## src/rtl/extreme_tracker_pkg.sv

```systemverilog
// Shared types and constants for the running min/max tracker.
package extreme_tracker_pkg;

  typedef enum logic [1:0] {
    ST_IDLE  = 2'd0,
    ST_FIRST = 2'd1,
    ST_RUN   = 2'd2,
    ST_DONE  = 2'd3
  } state_e;

  localparam logic MODE_MIN = 1'b0;
  localparam logic MODE_MAX = 1'b1;

endpackage

```

## src/rtl/extreme_tracker_if.sv

```systemverilog
// Sample stream in, frame result out, for the extreme tracker.
interface extreme_tracker_if #(
  parameter int unsigned WIDTH = 2,
  parameter int unsigned CNT_W = 4
) ();

  logic             in_start;
  logic             in_select;
  logic             in_valid;
  logic [WIDTH-1:0] in_data;
  logic             in_ready;
  logic             out_valid;
  logic [WIDTH-1:0] out_extreme;
  logic [CNT_W-1:0] out_updates;
  logic             out_busy;

  modport master (
    output in_start, in_select, in_valid, in_data,
    input  in_ready, out_valid, out_extreme, out_updates, out_busy
  );

  modport slave (
    input  in_start, in_select, in_valid, in_data,
    output in_ready, out_valid, out_extreme, out_updates, out_busy
  );

endinterface

```

## src/rtl/cmp_lt_gt.sv

```systemverilog
// Combinational unsigned compare of candidate a against stored b.
module cmp_lt_gt #(
  parameter int unsigned WIDTH = 2
) (
  input  logic [WIDTH-1:0] a,
  input  logic [WIDTH-1:0] b,
  output logic             lt,
  output logic             gt
);

  assign lt = (a < b);
  assign gt = (a > b);

endmodule

```

## src/rtl/extreme_tracker.sv

```systemverilog
// Tracks the min or max of a COUNT_N-sample frame and counts how often the extreme was replaced.
module extreme_tracker
  import extreme_tracker_pkg::*;
#(
  parameter int unsigned WIDTH   = 2,
  parameter int unsigned COUNT_N = 8,
  parameter int unsigned CNT_W   = 4
) (
  input logic              clk,
  input logic              reset,
  extreme_tracker_if.slave bus
);

  state_e           state_q;
  logic             mode_q;
  logic [CNT_W-1:0] cnt_q;
  logic [WIDTH-1:0] extreme_q;
  logic [CNT_W-1:0] updates_q;
  logic             ready_q;
  logic             valid_q;
  logic             busy_q;

  logic lt, gt, better, accept;

  cmp_lt_gt #(
    .WIDTH (WIDTH)
  ) u_cmp (
    .a  (bus.in_data),
    .b  (extreme_q),
    .lt (lt),
    .gt (gt)
  );

  assign better = (mode_q == MODE_MAX) ? gt : lt;
  assign accept = bus.in_valid && ready_q;

  assign bus.in_ready    = ready_q;
  assign bus.out_valid   = valid_q;
  assign bus.out_extreme = extreme_q;
  assign bus.out_updates = updates_q;
  assign bus.out_busy    = busy_q;

  // All outputs are registered; ready/valid/busy are set on the transition into each state.
  always_ff @(posedge clk) begin
    if (reset) begin
      state_q   <= ST_IDLE;
      mode_q    <= MODE_MIN;
      cnt_q     <= '0;
      extreme_q <= '0;
      updates_q <= '0;
      ready_q   <= 1'b0;
      valid_q   <= 1'b0;
      busy_q    <= 1'b0;
    end else begin
      case (state_q)
        ST_IDLE: begin
          if (bus.in_start) begin
            mode_q    <= bus.in_select;
            cnt_q     <= '0;
            updates_q <= '0;
            ready_q   <= 1'b1;
            busy_q    <= 1'b1;
            state_q   <= ST_FIRST;
          end
        end
        ST_FIRST: begin
          if (accept) begin
            extreme_q <= bus.in_data;
            cnt_q     <= CNT_W'(1);
            if (COUNT_N == 1) begin
              ready_q <= 1'b0;
              valid_q <= 1'b1;
              state_q <= ST_DONE;
            end else begin
              state_q <= ST_RUN;
            end
          end
        end
        ST_RUN: begin
          if (accept) begin
            if (better) begin
              extreme_q <= bus.in_data;
              updates_q <= updates_q + CNT_W'(1);
            end
            cnt_q <= cnt_q + CNT_W'(1);
            // cnt_q still holds the count before this sample
            if (cnt_q == CNT_W'(COUNT_N - 1)) begin
              ready_q <= 1'b0;
              valid_q <= 1'b1;
              state_q <= ST_DONE;
            end
          end
        end
        ST_DONE: begin
          valid_q <= 1'b0;
          busy_q  <= 1'b0;
          state_q <= ST_IDLE;
        end
        default: state_q <= ST_IDLE;
      endcase
    end
  end

endmodule

```

## src/flat_wrapper.sv

```systemverilog
// flat-port wrapper written by rule: the top's interface ports become plain ports
module extreme_tracker_flat import extreme_tracker_pkg::*;
#(
  parameter int unsigned WIDTH   = 2,
  parameter int unsigned COUNT_N = 8,
  parameter int unsigned CNT_W   = 4
)
  (clk, reset, bus_in_start, bus_in_select, bus_in_valid, bus_in_data, bus_in_ready, bus_out_valid, bus_out_extreme, bus_out_updates, bus_out_busy);
  extreme_tracker_if #(.WIDTH(WIDTH), .CNT_W(CNT_W)) bus_i ();
  input logic clk;
  input logic reset;
  input wire logic [$bits(bus_i.in_start)-1:0] bus_in_start;
  input wire logic [$bits(bus_i.in_select)-1:0] bus_in_select;
  input wire logic [$bits(bus_i.in_valid)-1:0] bus_in_valid;
  input wire logic [$bits(bus_i.in_data)-1:0] bus_in_data;
  output wire logic [$bits(bus_i.in_ready)-1:0] bus_in_ready;
  output wire logic [$bits(bus_i.out_valid)-1:0] bus_out_valid;
  output wire logic [$bits(bus_i.out_extreme)-1:0] bus_out_extreme;
  output wire logic [$bits(bus_i.out_updates)-1:0] bus_out_updates;
  output wire logic [$bits(bus_i.out_busy)-1:0] bus_out_busy;
  assign bus_i.in_start = bus_in_start;
  assign bus_i.in_select = bus_in_select;
  assign bus_i.in_valid = bus_in_valid;
  assign bus_i.in_data = bus_in_data;
  assign bus_in_ready = bus_i.in_ready;
  assign bus_out_valid = bus_i.out_valid;
  assign bus_out_extreme = bus_i.out_extreme;
  assign bus_out_updates = bus_i.out_updates;
  assign bus_out_busy = bus_i.out_busy;
  extreme_tracker #(.WIDTH(WIDTH), .COUNT_N(COUNT_N), .CNT_W(CNT_W)) u_core (.clk(clk), .reset(reset), .bus(bus_i));
endmodule
```

## config.mk

```make
export PLATFORM = asap7
export DESIGN_NAME = extreme_tracker_flat
export DESIGN_NICKNAME = d
export VERILOG_FILES = /design/src/rtl/extreme_tracker_pkg.sv /design/src/rtl/extreme_tracker_if.sv /design/src/rtl/cmp_lt_gt.sv /design/src/rtl/extreme_tracker.sv /design/src/flat_wrapper.sv
export SDC_FILE = /design/constraint.sdc
export NUM_CORES = 1
export LEC_CHECK = 0
export ABC_AREA = 1
export BUFFER_PORTS_ARGS = -buffer_cell BUFx2_ASAP7_75t_R
export CAP_MARGIN = 20
export CORE_UTILIZATION = 57
export CORNER = TC
export CTS_CLUSTER_SIZE = 14
export DETAILED_ROUTE_END_ITERATION = 10
export GPL_ROUTABILITY_DRIVEN = 0
export PLACE_DENSITY_LB_ADDON = 0.05
export SYNTH_ARGS = -nofsm -noshare
export SYNTH_HDL_FRONTEND = slang
export SYNTH_SLANG_ARGS = --single-unit
```

## constraint.sdc

```tcl
# times in ps, capacitances in fF
create_clock -name clk -period 360 [get_ports clk]
set_clock_uncertainty 15 [all_clocks]
set_input_delay 36 -clock clk [delete_from_list [all_inputs] [get_ports clk]]
set_output_delay 36 -clock clk [all_outputs]
set_load 0.5 [all_outputs]
```

Word-level counts from Yosys, hierarchy flattened
Index checks and enable logic that the tools add are counted.
{ "totals": {"word_cells": 61, "register_bits": 16} }
{ "op_classes": {"addsub": 2, "n_reduce_logical": 15, "eq_ne": 9, "n_lt_le_gt_ge": 2, "mux": 25} }
{ "ops": {"columns": ["op", "n"], "rows": [
  ["2-to-1 mux 4 bit", 5],
  ["AND reduction 4 bit", 5],
  ["2-to-1 mux 2 bit", 7],
  ["one-hot mux 4 bit (3 select lines)", 1],
  ["adder 4 x 1 -> 4 bit (second input constant)", 2],
  ["!= test 2 x 1 -> 1 bit (second input constant)", 4],
  ["one-hot mux 2 bit (4 select lines)", 1],
  ["one-hot mux 4 bit (2 select lines)", 1],
  ["nonzero test 2 bit", 4],
  ["2-to-1 mux 1 bit", 6],
  ["one-hot mux 1 bit (2 select lines)", 3],
  ["equality test 2 bit (second input constant)", 2],
  ["equality test 4 x 3 -> 1 bit (second input constant)", 1],
  ["one-hot mux 2 bit (2 select lines)", 1],
  ["AND reduction 2 bit", 2],
  ["AND reduction 3 bit", 1],
  ["nonzero test 3 bit", 1],
  ["equality test 2 x 1 -> 1 bit (second input constant)", 1],
  ["> comparator 2 bit", 1],
  ["logical NOT 2 bit", 1],
  ["less-than comparator 2 bit", 1],
  ["!= test 2 bit (second input constant)", 1],
  ["logical AND 1 bit", 1]
]} }

Logic depth before layout (Yosys ltp)
Gate-level depths: netlist of the first run.
{ "logic_depth": {"ltp_word": 5, "ltp_mapped": 7, "depth_no_buf": 7} }

Modules after synthesis
A second synthesis of the first run with hierarchy kept.
{ "hier_totals": {"hier_cells": 132, "hier_area_um2": 15.746} }
{ "modules_own_cells": {"columns": ["module", "cells_each", "area_each_um2", "n_inst"], "rows": [
  ["extreme_tracker", 120, 14.784, 1],
  ["cmp_lt_gt", 12, 0.962, 1]
]} }

Worst setup path after synthesis of the first run
No wires, ideal clock.
{ "synth_path": {"kind": "register to register", "startpoint": "register u_core.state_q[1]", "endpoint": "register u_core.cnt_q[2]", "setup_ps": 18.9, "required_ps": 326.1, "path_slack_ps": 113.2, "arrival_time_ps": 212.8, "stages_incl_launch_ff": 8, "synth_period_minus_slack_ps": 246.8, "cell_sequence": "DFFHQNx1 INVx4 NAND2x2 NAND2x2 NAND2x2 NAND2x2 AO21x2 NOR2x2"} }
{ "synth_between": {"elab_chain_len": 3, "elab_cells_between_ends": 9, "classes_between": "eq/ne (5); mux (1); reduce/logical (3)"} }
{ "synth_rtl": {"columns": ["item", "line_no", "source"], "rows": [
  ["start: declaration", "extreme_tracker.sv:14", "state_e state_q;"],
  ["start signal: assignment", "extreme_tracker.sv:46", "state_q <= ST_IDLE;"],
  ["start signal: assignment", "extreme_tracker.sv:63", "state_q <= ST_FIRST;"],
  ["start signal: assignment", "extreme_tracker.sv:73", "state_q <= ST_DONE;"],
  ["equality test 2 bit, or another cell as far along", "extreme_tracker.sv:55", "case (state_q)"],
  ["!= test 2 x 1 -> 1 bit (no source line), or another cell as far along", null, null],
  ["AND reduction 4 bit (no source line)", null, null],
  ["end signal: assignment", "extreme_tracker.sv:85", "cnt_q <= cnt_q + CNT_W'(1);"],
  ["end: declaration", "extreme_tracker.sv:16", "logic [CNT_W-1:0] cnt_q;"]
]} }
Parallel ways exist; a longest one is shown, timed or not.
A chain may end at the register's enable or synchronous reset.

Worst setup path in the final report of the first run
Ends and elaborated chain as after synthesis.

==> results.tsv, run 1 <==
stage	metric	value	unit
timing	slew_violations	0	
floorplanning	io_pins	16	
setup_path	cpMostUsedCell	NAND2x2	
synthesis	ys_seq_area_share	29.4	%
setup_path	start_kind	flip-flop	
detailed_routing	drc	0	
pwr	p_int	0.0822	mW
floorplanning	rows	19	
timing	hold_viol	0	
cells_and_area	final_nets	156	
floorplanning	coreArea	26.9	µm²
timing	slew_headroom	71.4	%
pwr	vdd.ir_drop.worst	2.76	mV
grt	grt.total_usage	6.61	%
pwr	switching_share	38.4	%
pwr	p_switching	0.0512	mW
cts	cts-root-buf	BUFx2	
place	dpl-instance-area	17.9	µm²
grt	grt_pass1_vias	1098	
setup_path	crit_type	flip-flop to flip-flop	
timing	max_freq	3.83	GHz
pwr	total_power	0.133	mW
detailed_routing	postRouteAntennaNets	0	
cells_and_area	antennaDiodeCount	0	
grt	grt_max_degree	13	
floorplanning	die_area	53.0	µm²
synthesis	ys_seq_elements	16	
setup_path	path_cells	INVx4 > NAND2x2 > NAND2x2 > NAND2x2 > NAND2x2 > AO21x2 > NOR2x2	
cells_and_area	utilization	67.6	%
synthesis	synthCells	131	
detailed_routing	drt_iter0_markers	38	
timing	rsz0062_at_grt	no	
outcome	run_status	finished, final reports clean	
pwr	p_clk_share	18.8	%
setup_path	cpMaxStageDelayCell	DFFHQNx1	
cells_and_area	layout.cells.most_common	INVx1	
pwr	leakage	14.8	nW
synthesis	synth_warnings	1	
timing	period_share	72.5	%
cells_and_area	fin_cells	185	
floorplanning	start_util	59.1	%
timing	tightest_slew	91.7	ps
detailed_routing	wl_per_cell	1.35	µm
synthesis	syn_avg_cell_area	0.121	µm²
synthesis	syn_area	15.9	µm²
pwr	combPwrFrac	34.0	%
cts	post_cts_resized	0	
cells_and_area	final_cell_mix	INVx1 (19), BUFx2 (18), DFFHQNx1 (16)	
cts	cts_buffer_depth	2	
worst_hold_path	hold_path_class	primary input to flip-flop	
setup_path	critPathTopFamily	simple AND/OR/NAND/NOR gates	
cts	cts_setup_buffers	0	
timing	finalSetupTns	0	ps
pwr	p_seq_share	47.2	%
cts	numCtsBuffers	3	
cts	cts_hold_buf	0	
detailed_routing	vias	1088	
cts	clkSinkCount	16	
place	hpwlAfterDp	203	µm
cts	cts_tree	done	
setup_path	slowest_delay	79	ps
cts	h-tree-depth	1	
setup_path	reg2reg_setup_slack	99	ps
timing	final.min_clock_period	261	ps
detailed_routing	wirelength	250	µm
detailed_routing	drt-vias-per-instance	5.88	
cells_and_area	drive_gt1_share	27.2	%
flow_run	drv_cap	0	
floorplanning	die_y	7.28	µm
timing	setup_viol	0	
synthesis	ys_types	26	
place	io_buffers	15	
synthesis	synth.net_count	138	
grt	grt_first_pass_wirelength	437	µm
setup_path	worstPathRequired	378	ps
detailed_routing	drtPass1Iterations	2	
pwr	power_density	7350	nW/µm²
setup_path	cp.arrival	279	ps
setup_path	cp-end-kind	flip-flop	
cells_and_area	syn2layout_area_growth	14.2	%
cts	clkSlewWorstSetupHoldPaths	29	ps
place	dp_cells	182	
floorplanning	dieWidth	7.28	µm
cells_and_area	stdcell_area	18.2	µm²
setup_path	crit_buf_inv	1	
cts	clk-insertion-delay-late	44	ps
grt	gr-total-overflow	0	
setup_path	cp_max_fo	7	
-- metal layers --
layer | wire (µm) | part of all wire [%] | track usage, % | vias up
M4 | 18 | 7.2 | 2.36 | 11
M6 | 0 | 0 | 0 | 0
M1 | - | - | - | 453
M2 | 97 | 39 | 14.0 | 582
M3 | 124 | 50 | 13.2 | 42
M7 | 0 | 0 | 0 | -
M5 | 10 | 4.0 | 2.82 | 0
-- metrics by stage --
stage          setup WS (ps)  hold slack, ps
2_1_floorplan            113            31.1
3_3_place_gp             105            54.6
3_5_place_dp            99.8            55.3
4_1_cts                 99.9            5.02
5_1_grt                 91.4            3.35
6_report                99.2            5.92
-- sequential cells by signal, summed over array words and instances, names as in the netlist --
signal	cells
u_core.bus.out_updates	4
u_core.mode_q	1
u_core.state_q	2
u_core.bus.out_busy	1
u_core.bus.out_valid	1
u_core.bus.in_ready	1
u_core.cnt_q	4
u_core.bus.out_extreme	2
-- final timing paths --
path | startpoint | end | cells after the start
setup / recovery | u_core.state_q[1] | u_core.cnt_q[2] | 7
hold / removal | reset | u_core.bus.out_valid | 2
setup reg to reg | u_core.state_q[1] | u_core.cnt_q[2] | 7
hold reg to reg | u_core.cnt_q[2] | u_core.cnt_q[2] | 3
-- cells in the mapped netlist (all sizes together) --
cell type  number  area [µm²]
XOR2            1       0.160
OR3             1      0.0875
BUF             2       0.160
AOI22           1       0.146
NOR2           13        1.25
NAND3           8        1.28
INV            25        1.27
OA211           1       0.117
AOI211          1       0.175
DFFHQN         16        4.67
NAND2          19        1.90
AND3            4       0.365
OAI21          13        1.52
AO21            5       0.452
AOI21          15        1.75
AND2            3       0.262
OA21            2       0.204
MAJ             1       0.131
-- cell families after synthesis --
| group | synth area share (%) |
|---|---|
| flip-flops | 29.4 |
| AND/OR/NAND/NOR | 32.4 |
| adder cells (fa/ha/maj) | 0.826 |
| buffers and inverters | 8.99 |
| XOR/XNOR | 1.01 |
| AO/OA/AOI/OAI | 27.4 |
-- final cells by class --
cell class                      count  area, µm²
Clock buffer                        3      0.219
Fill cell                         153       8.72
Inverter                           25       1.27
Multi-Input combinational cell     88       9.80
Sequential cell                    16       4.67
Tap cell                           38       1.11
Timing Repair Buffer               15       1.09
-- power by group through the flow --
stage          combinational, mW  clock (mW)  sequential (mW)
6_report                  0.0453      0.0251           0.0630
5_1_grt                   0.0476      0.0267           0.0634
4_1_cts                   0.0455      0.0254           0.0631
3_5_place_dp              0.0454           0           0.0654
3_3_place_gp              0.0450           0           0.0652
2_1_floorplan             0.0395           0           0.0649
No activity file was read; power rests on OpenSTA's default activity.
==> inputs of run 2 (changes only) <==
--- a/config.mk
+++ b/config.mk
@@ -8,7 +8,7 @@
 export ABC_AREA = 1
 export BUFFER_PORTS_ARGS = -buffer_cell BUFx2_ASAP7_75t_R
 export CAP_MARGIN = 20
-export CORE_UTILIZATION = 57
+export CORE_UTILIZATION = 51
 export CORNER = TC
 export CTS_CLUSTER_SIZE = 14
 export DETAILED_ROUTE_END_ITERATION = 10
==> constraint.sdc (replaced) <==
# times in ps, capacitances in fF
create_clock -name clk -period 212 [get_ports clk]
set_clock_uncertainty 15 [all_clocks]
set_input_delay 21.2 -clock clk [delete_from_list [all_inputs] [get_ports clk]]
set_output_delay 21.2 -clock clk [all_outputs]
set_load 0.5 [all_outputs]
==> run 2 against run 1 <==
Effect of this change:
- the flow now finishes with violations (setup timing)
- via count is 12% higher
- wire length increased by 18%
- design area up 22%
- global-route usage is 0.093 points higher
- critical path type unchanged
- critical endpoint is now u_core.bus.out_extreme[0]
- largest cell class unchanged
==> results.tsv, run 2 (synthesized netlist as in run 1, its figures left out) <==
stage	metric	value	unit	change
cells_and_area	antennaDiodeCount	0		unchanged
pwr	power_density	12500	nW/µm²	+70%
setup_path	cp-end-kind	flip-flop		
setup_path	cp_max_fo	6		-1
floorplanning	dieWidth	7.58	µm	+4.1%
setup_path	cpMostUsedCell	AOI21x1		
timing	slew_violations	0		unchanged
timing	setup_ws	-22.7	ps	-122 ps
outcome	run_status	finished with violations		
flow_run	drv_cap	0		unchanged
grt	grt_max_degree	12		-1
place	dpl-instance-area	20.5	µm²	+14%
grt	grt_first_pass_wirelength	510	µm	+17%
timing	max_freq	4.26	GHz	+11%
detailed_routing	postRouteAntennaNets	0		unchanged
timing	rsz0062_at_grt	yes		
timing	setup_viol	13		+13
detailed_routing	drc	0		unchanged
grt	grt.total_usage	6.70	%	+0.093 points
detailed_routing	wirelength	294	µm	+18%
pwr	vdd.ir_drop.worst	7.52	mV	+170%
place	io_buffers	15		unchanged
setup_path	path_cells	INVx4 > NAND2x2 > BUFx6f > AOI21x1 > OAI21x1 > AOI21x1		
detailed_routing	vias	1218		+12%
cts	clkSlewWorstSetupHoldPaths	31	ps	+2 ps
outcome	violations	setup timing		
cells_and_area	drive_gt1_share	44.3	%	+17 points
setup_path	cp.arrival	251	ps	-27 ps
cells_and_area	final_cell_mix	BUFx3 (25), BUFx2 (22), INVx1 (19)		
floorplanning	io_pins	16		unchanged
grt	grt_pass1_vias	1256		+14%
cts	h-tree-depth	1		unchanged
floorplanning	start_util	53.4	%	-5.7 points
cts	clk-insertion-delay-late	45	ps	about the same
cts	numCtsBuffers	3		unchanged
cts	cts-root-buf	BUFx2		
setup_path	reg2reg_setup_slack	-23	ps	-122 ps
setup_path	worstPathRequired	229	ps	-149 ps
setup_path	start_kind	flip-flop		
timing	final.min_clock_period	235	ps	-26.1 ps
place	hpwlAfterDp	235	µm	+16%
setup_path	crit_type	flip-flop to flip-flop		
timing	tightest_slew	65.6	ps	-26.1 ps
place	dpl_worst_slack	-29.1	ps	-129 ps
worst_hold_path	hold_path_class	primary input to flip-flop		
detailed_routing	wl_per_cell	1.31	µm	-3.3%
setup_path	critPathTopFamily	flip-flops		
detailed_routing	drt_iter0_markers	5		-87%
detailed_routing	drtPass1Iterations	2		unchanged
detailed_routing	drt-vias-per-instance	5.41		-8.0%
setup_path	cpMaxStageDelayCell	DFFHQNx2		
cells_and_area	stdcell_area	22.2	µm²	+22%
grt	gr-total-overflow	0		unchanged
cells_and_area	final_nets	193		+24%
floorplanning	coreArea	29.7	µm²	+11%
cts	cts_tree	done		
setup_path	crit_buf_inv	2		+1
timing	slew_headroom	79.5	%	+8.2 points
floorplanning	die_y	7.58	µm	+4.1%
setup_path	slowest_delay	81	ps	+2 ps
cts	clkSinkCount	16		unchanged
floorplanning	die_area	57.5	µm²	+8.5%
pwr	leakage	22.2	nW	+50%
cells_and_area	syn2layout_area_growth	39.7	%	
timing	period_share	111	%	+38 points
cells_and_area	layout.cells.most_common	BUFx3		
timing	hold_viol	0		unchanged
floorplanning	rows	20		+1
cts	cts_buffer_depth	2		unchanged
run 2: cell count changes in the layout (fill, tap and decap cells not counted), sizes merged:
cell / before / now
BUF: 18 / 56
run 2: final timing paths:
path | start | end | cells past startpoint
max | u_core.state_q[1] | u_core.bus.out_extreme[0] | 6
min | bus_in_select | u_core.mode_q | 3
max reg2reg | u_core.state_q[1] | u_core.bus.out_extreme[0] | 6
min reg2reg | u_core.cnt_q[2] | u_core.cnt_q[2] | 3
run 2: area by class of cell:
class / count / area (µm²)
timing repair buffer: 52 / 4.71
clock buffer: 4 / 0.335
inverter: 25 / 1.28
fill: 165 / 7.54
multi-input combinational: 88 / 10.0
tap: 40 / 1.17
sequential: 16 / 4.69
run 2: where the power goes:
| group | switching, mW | total, mW | internal (mW) | leakage, nW |
|---|---|---|---|---|
| sequential | 0.00797 | 0.107 | 0.0990 | 3.65 |
| clock | 0.0308 | 0.0540 | 0.0232 | 0.341 |
| combinational | 0.0605 | 0.117 | 0.0564 | 18.2 |
run 2: worst min-delay path, stage by stage:
cell	delay, ps
BUFx2	15
BUFx2	17
OA211x2	30
run 2: stage by stage:
stage	instances	setup TNS (ps)	utilization (%)	power (mW)	hold slack (ps)
5_1_grt	225	-344	74.7	0.287	4.52
3_5_place_dp	208	-293	69.0	0.217	42.6
2_1_floorplan	131	-276	-	0.180	16.3
3_3_place_gp	208	-243	69.0	0.216	41.9
6_report	225	-244	74.7	0.278	6.29
4_1_cts	218	-235	72.1	0.274	5.96
run 2: repair_timing:
action                                 CTS  global route
gates resized for setup                  2             2
gates cloned                             0             0
setup endpoints to repair               13            17
pin swaps                                6             7
setup buffers                            2             7
endpoints found under the hold margin   11             0
hold buffers                             4             0
run 2: metal layers:
metal / wire length (µm) / part of all wire, % / up-vias / track usage [%]
M1: - / - / 528 / -
M5: 8 / 2.7 / 0 / 2.11
M7: 0 / 0 / - / 0
M2: 108 / 37 / 649 / 13.4
M4: 16 / 5.4 / 12 / 1.92
M3: 161 / 55 / 29 / 14.9
M6: 0 / 0 / 0 / 0
==> inputs of run 3 (changes only) <==
--- a/config.mk
+++ b/config.mk
@@ -6,7 +6,7 @@
 export NUM_CORES = 1
 export LEC_CHECK = 0
 export ABC_AREA = 1
-export BUFFER_PORTS_ARGS = -buffer_cell BUFx2_ASAP7_75t_R
+export BUFFER_PORTS_ARGS = -buffer_cell BUFx4_ASAP7_75t_R
 export CAP_MARGIN = 20
 export CORE_UTILIZATION = 51
 export CORNER = TC
==> run 3 against run 2 <==
Effect of this change:
- the flow finishes with violations (hold timing, setup timing)
- largest power group unchanged
- sequential power hardly changed
- design area is 2.2% higher
- critical endpoint is now u_core.cnt_q[2]
- sequential cell count did not move
- clock power is 8.7% lower
- non-clock buffer count decreased by 1
==> results.tsv, run 3 (synthesized netlist as in run 1, its figures left out) <==
stage	metric	value	unit	change
floorplanning	die_area	57.5	µm²	unchanged
detailed_routing	wl_per_cell	1.30	µm	-0.24%
setup_path	crit_type	flip-flop to flip-flop		
setup_path	cp_max_fo	5		-1
cts	cts_tree	done		
grt	grt.total_usage	6.68	%	-0.017 points
timing	hold_viol	10		+10
floorplanning	rows	20		unchanged
floorplanning	io_pins	16		unchanged
setup_path	cpMostUsedCell	NAND2x2		
cells_and_area	final_cell_mix	BUFx3 (25), INVx1 (18), AOI21x1 (15)		
timing	setup_ws	-17.7	ps	+4.97 ps
cells_and_area	stdcell_area	22.7	µm²	+2.2%
detailed_routing	wirelength	292	µm	-0.68%
detailed_routing	drc	0		unchanged
setup_path	crit_buf_inv	1		-1
timing	holdWs	-14.2	ps	-20.5 ps
timing	setup_viol	15		+2
setup_path	cp.arrival	250	ps	-2 ps
flow_run	drv_cap	0		unchanged
setup_path	critPathTopFamily	simple AND/OR/NAND/NOR gates		
setup_path	slowest_delay	77	ps	-4 ps
detailed_routing	vias	1206		-0.99%
outcome	violations	hold timing, setup timing		
cells_and_area	ff_latch_area	4.69	µm²	unchanged
setup_path	path_cells	INVx4 > NAND2x2 > NAND2x2 > NAND2x2 > NAND2x2 > AO21x2 > NOR2x2		
timing	slew_headroom	83.1	%	+3.6 points
pwr	vdd.ir_drop.worst	6.63	mV	-12%
cells_and_area	final_nets	192		-0.52%
cells_and_area	utilization	76.3	%	+1.6 points
setup_path	start_kind	flip-flop		
detailed_routing	drtPass1Iterations	3		+1
cts	clk-insertion-delay-late	45	ps	about the same
detailed_routing	postRouteAntennaNets	0		unchanged
cells_and_area	antennaDiodeCount	0		unchanged
cells_and_area	fillCellCount	174		+5.5%
cells_and_area	layout.cells.most_common	BUFx3		
worst_hold_path	hold_path_class	primary input to flip-flop		
setup_path	cpMaxStageDelayCell	DFFHQNx2		
cts	h-tree-depth	1		unchanged
floorplanning	coreArea	29.7	µm²	unchanged
setup_path	r2r.worst_path.cells	7		+1
setup_path	crit_cells	7		+1
floorplanning	die_y	7.58	µm	unchanged
setup_path	cp-end-kind	flip-flop		
timing	tightest_slew	54.2	ps	-11.4 ps
floorplanning	start_util	53.4	%	unchanged
place	hpwlAfterDp	234	µm	-0.21%
timing	final.min_clock_period	230	ps	-4.97 ps
timing	finalSetupTns	-180	ps	+63.8 ps
cells_and_area	drive_gt1_share	44.0	%	-0.30 points
place	io_buffers	15		unchanged
grt	grt_pass1_vias	1215		-3.3%
cts	numCtsBuffers	3		unchanged
cells_and_area	multi_input_area	9.96	µm²	-0.58%
detailed_routing	drt_iter0_markers	3		-2
grt	grt_first_pass_wirelength	499	µm	-2.2%
worst_hold_path	worstHoldPathCells	2		-1
pwr	leakage	23.5	nW	+5.9%
timing	max_freq	4.35	GHz	+2.2%
grt	gr-total-overflow	0		unchanged
pwr	power_density	12400	nW/µm²	-0.95%
detailed_routing	drt-vias-per-instance	5.38		-0.54%
cells_and_area	syn2layout_area_growth	42.8	%	
cts	cts_hold_buf	1		-3
place	dpl-instance-area	21.2	µm²	+3.4%
cts	clkSlewWorstSetupHoldPaths	31	ps	about the same
floorplanning	dieWidth	7.58	µm	unchanged
setup_path	worstPathRequired	232	ps	+3 ps
timing	slew_violations	0		unchanged
grt	grt_max_degree	13		+1
cts	cts-root-buf	BUFx2		
cts	clkSinkCount	16		unchanged
cts	cts_buffer_depth	2		unchanged
outcome	run_status	finished with violations		
timing	rsz0062_at_grt	yes		
timing	period_share	108	%	-2.3 points
## run 3: cell count changes in the layout (fill, tap and decap cells not counted), sizes merged
cell  before  now
BUF       56   55
## run 3: metal layers
layer  GRT usage, %  part of all wire, %  routed length (µm)
M3             14.2                   51                 150
M5             2.98                  4.1                  12
M2             13.7                   39                 113
M7                0                    0                   0
M4             1.50                  5.1                  15
M6                0                    0                   0
## run 3: power breakdown
group          internal, mW  switching (mW)  total, mW  leakage (nW)
clock network        0.0193          0.0300     0.0493         0.273
logic                0.0636          0.0615      0.125          19.6
registers            0.0990         0.00779      0.107          3.65
total                 0.182          0.0994      0.281          23.5
## run 3: cell type report
type / instances / area share [%]
Sequential cell: 16 / 20.7
Clock buffer: 4 / 1.29
Timing Repair Buffer: 51 / 23.2
Multi-Input combinational cell: 88 / 43.9
Inverter: 25 / 5.78
Tap cell: 40 / 5.14
## run 3: path summary, 6_finish.rpt
path                          start              end  slack (ps)
setup / recovery  u_core.state_q[1]  u_core.cnt_q[2]         -18
hold / removal                reset  u_core.cnt_q[1]         -14
hold reg to reg     u_core.cnt_q[2]  u_core.cnt_q[2]          54
setup reg to reg  u_core.state_q[1]  u_core.cnt_q[2]         -18
## run 3: what timing repair did
item                                    CTS  global route
pin swaps                                11             8
setup buffers                             3             5
hold endpoints to repair                 11            10
gates resized for setup                   4             7
endpoints found under the setup margin   14            17
gates cloned                              0             0
## run 3: stage by stage
step           power [mW]  hold WS [ps]  setup WS [ps]  std cells
2_1_floorplan       0.180          16.3          -31.6        131
3_3_place_gp        0.221          38.4          -21.4        211
3_5_place_dp        0.222          38.8          -25.5        211
4_1_cts             0.272         -13.7          -20.4        219
5_1_grt             0.290         -15.5          -24.9        224
6_report            0.281         -14.2          -17.7        224
## run 3: worst register-to-register path: cells and delay by family, from the launching register on
| family | cells | stage delay [ps] |
|---|---|---|
| and+or+nand+nor | 5 | 82 |
| AOI/OAI and AO/OA | 1 | 31 |
| DFF | 1 | 77 |
| buffers and inverters | 1 | 15 |
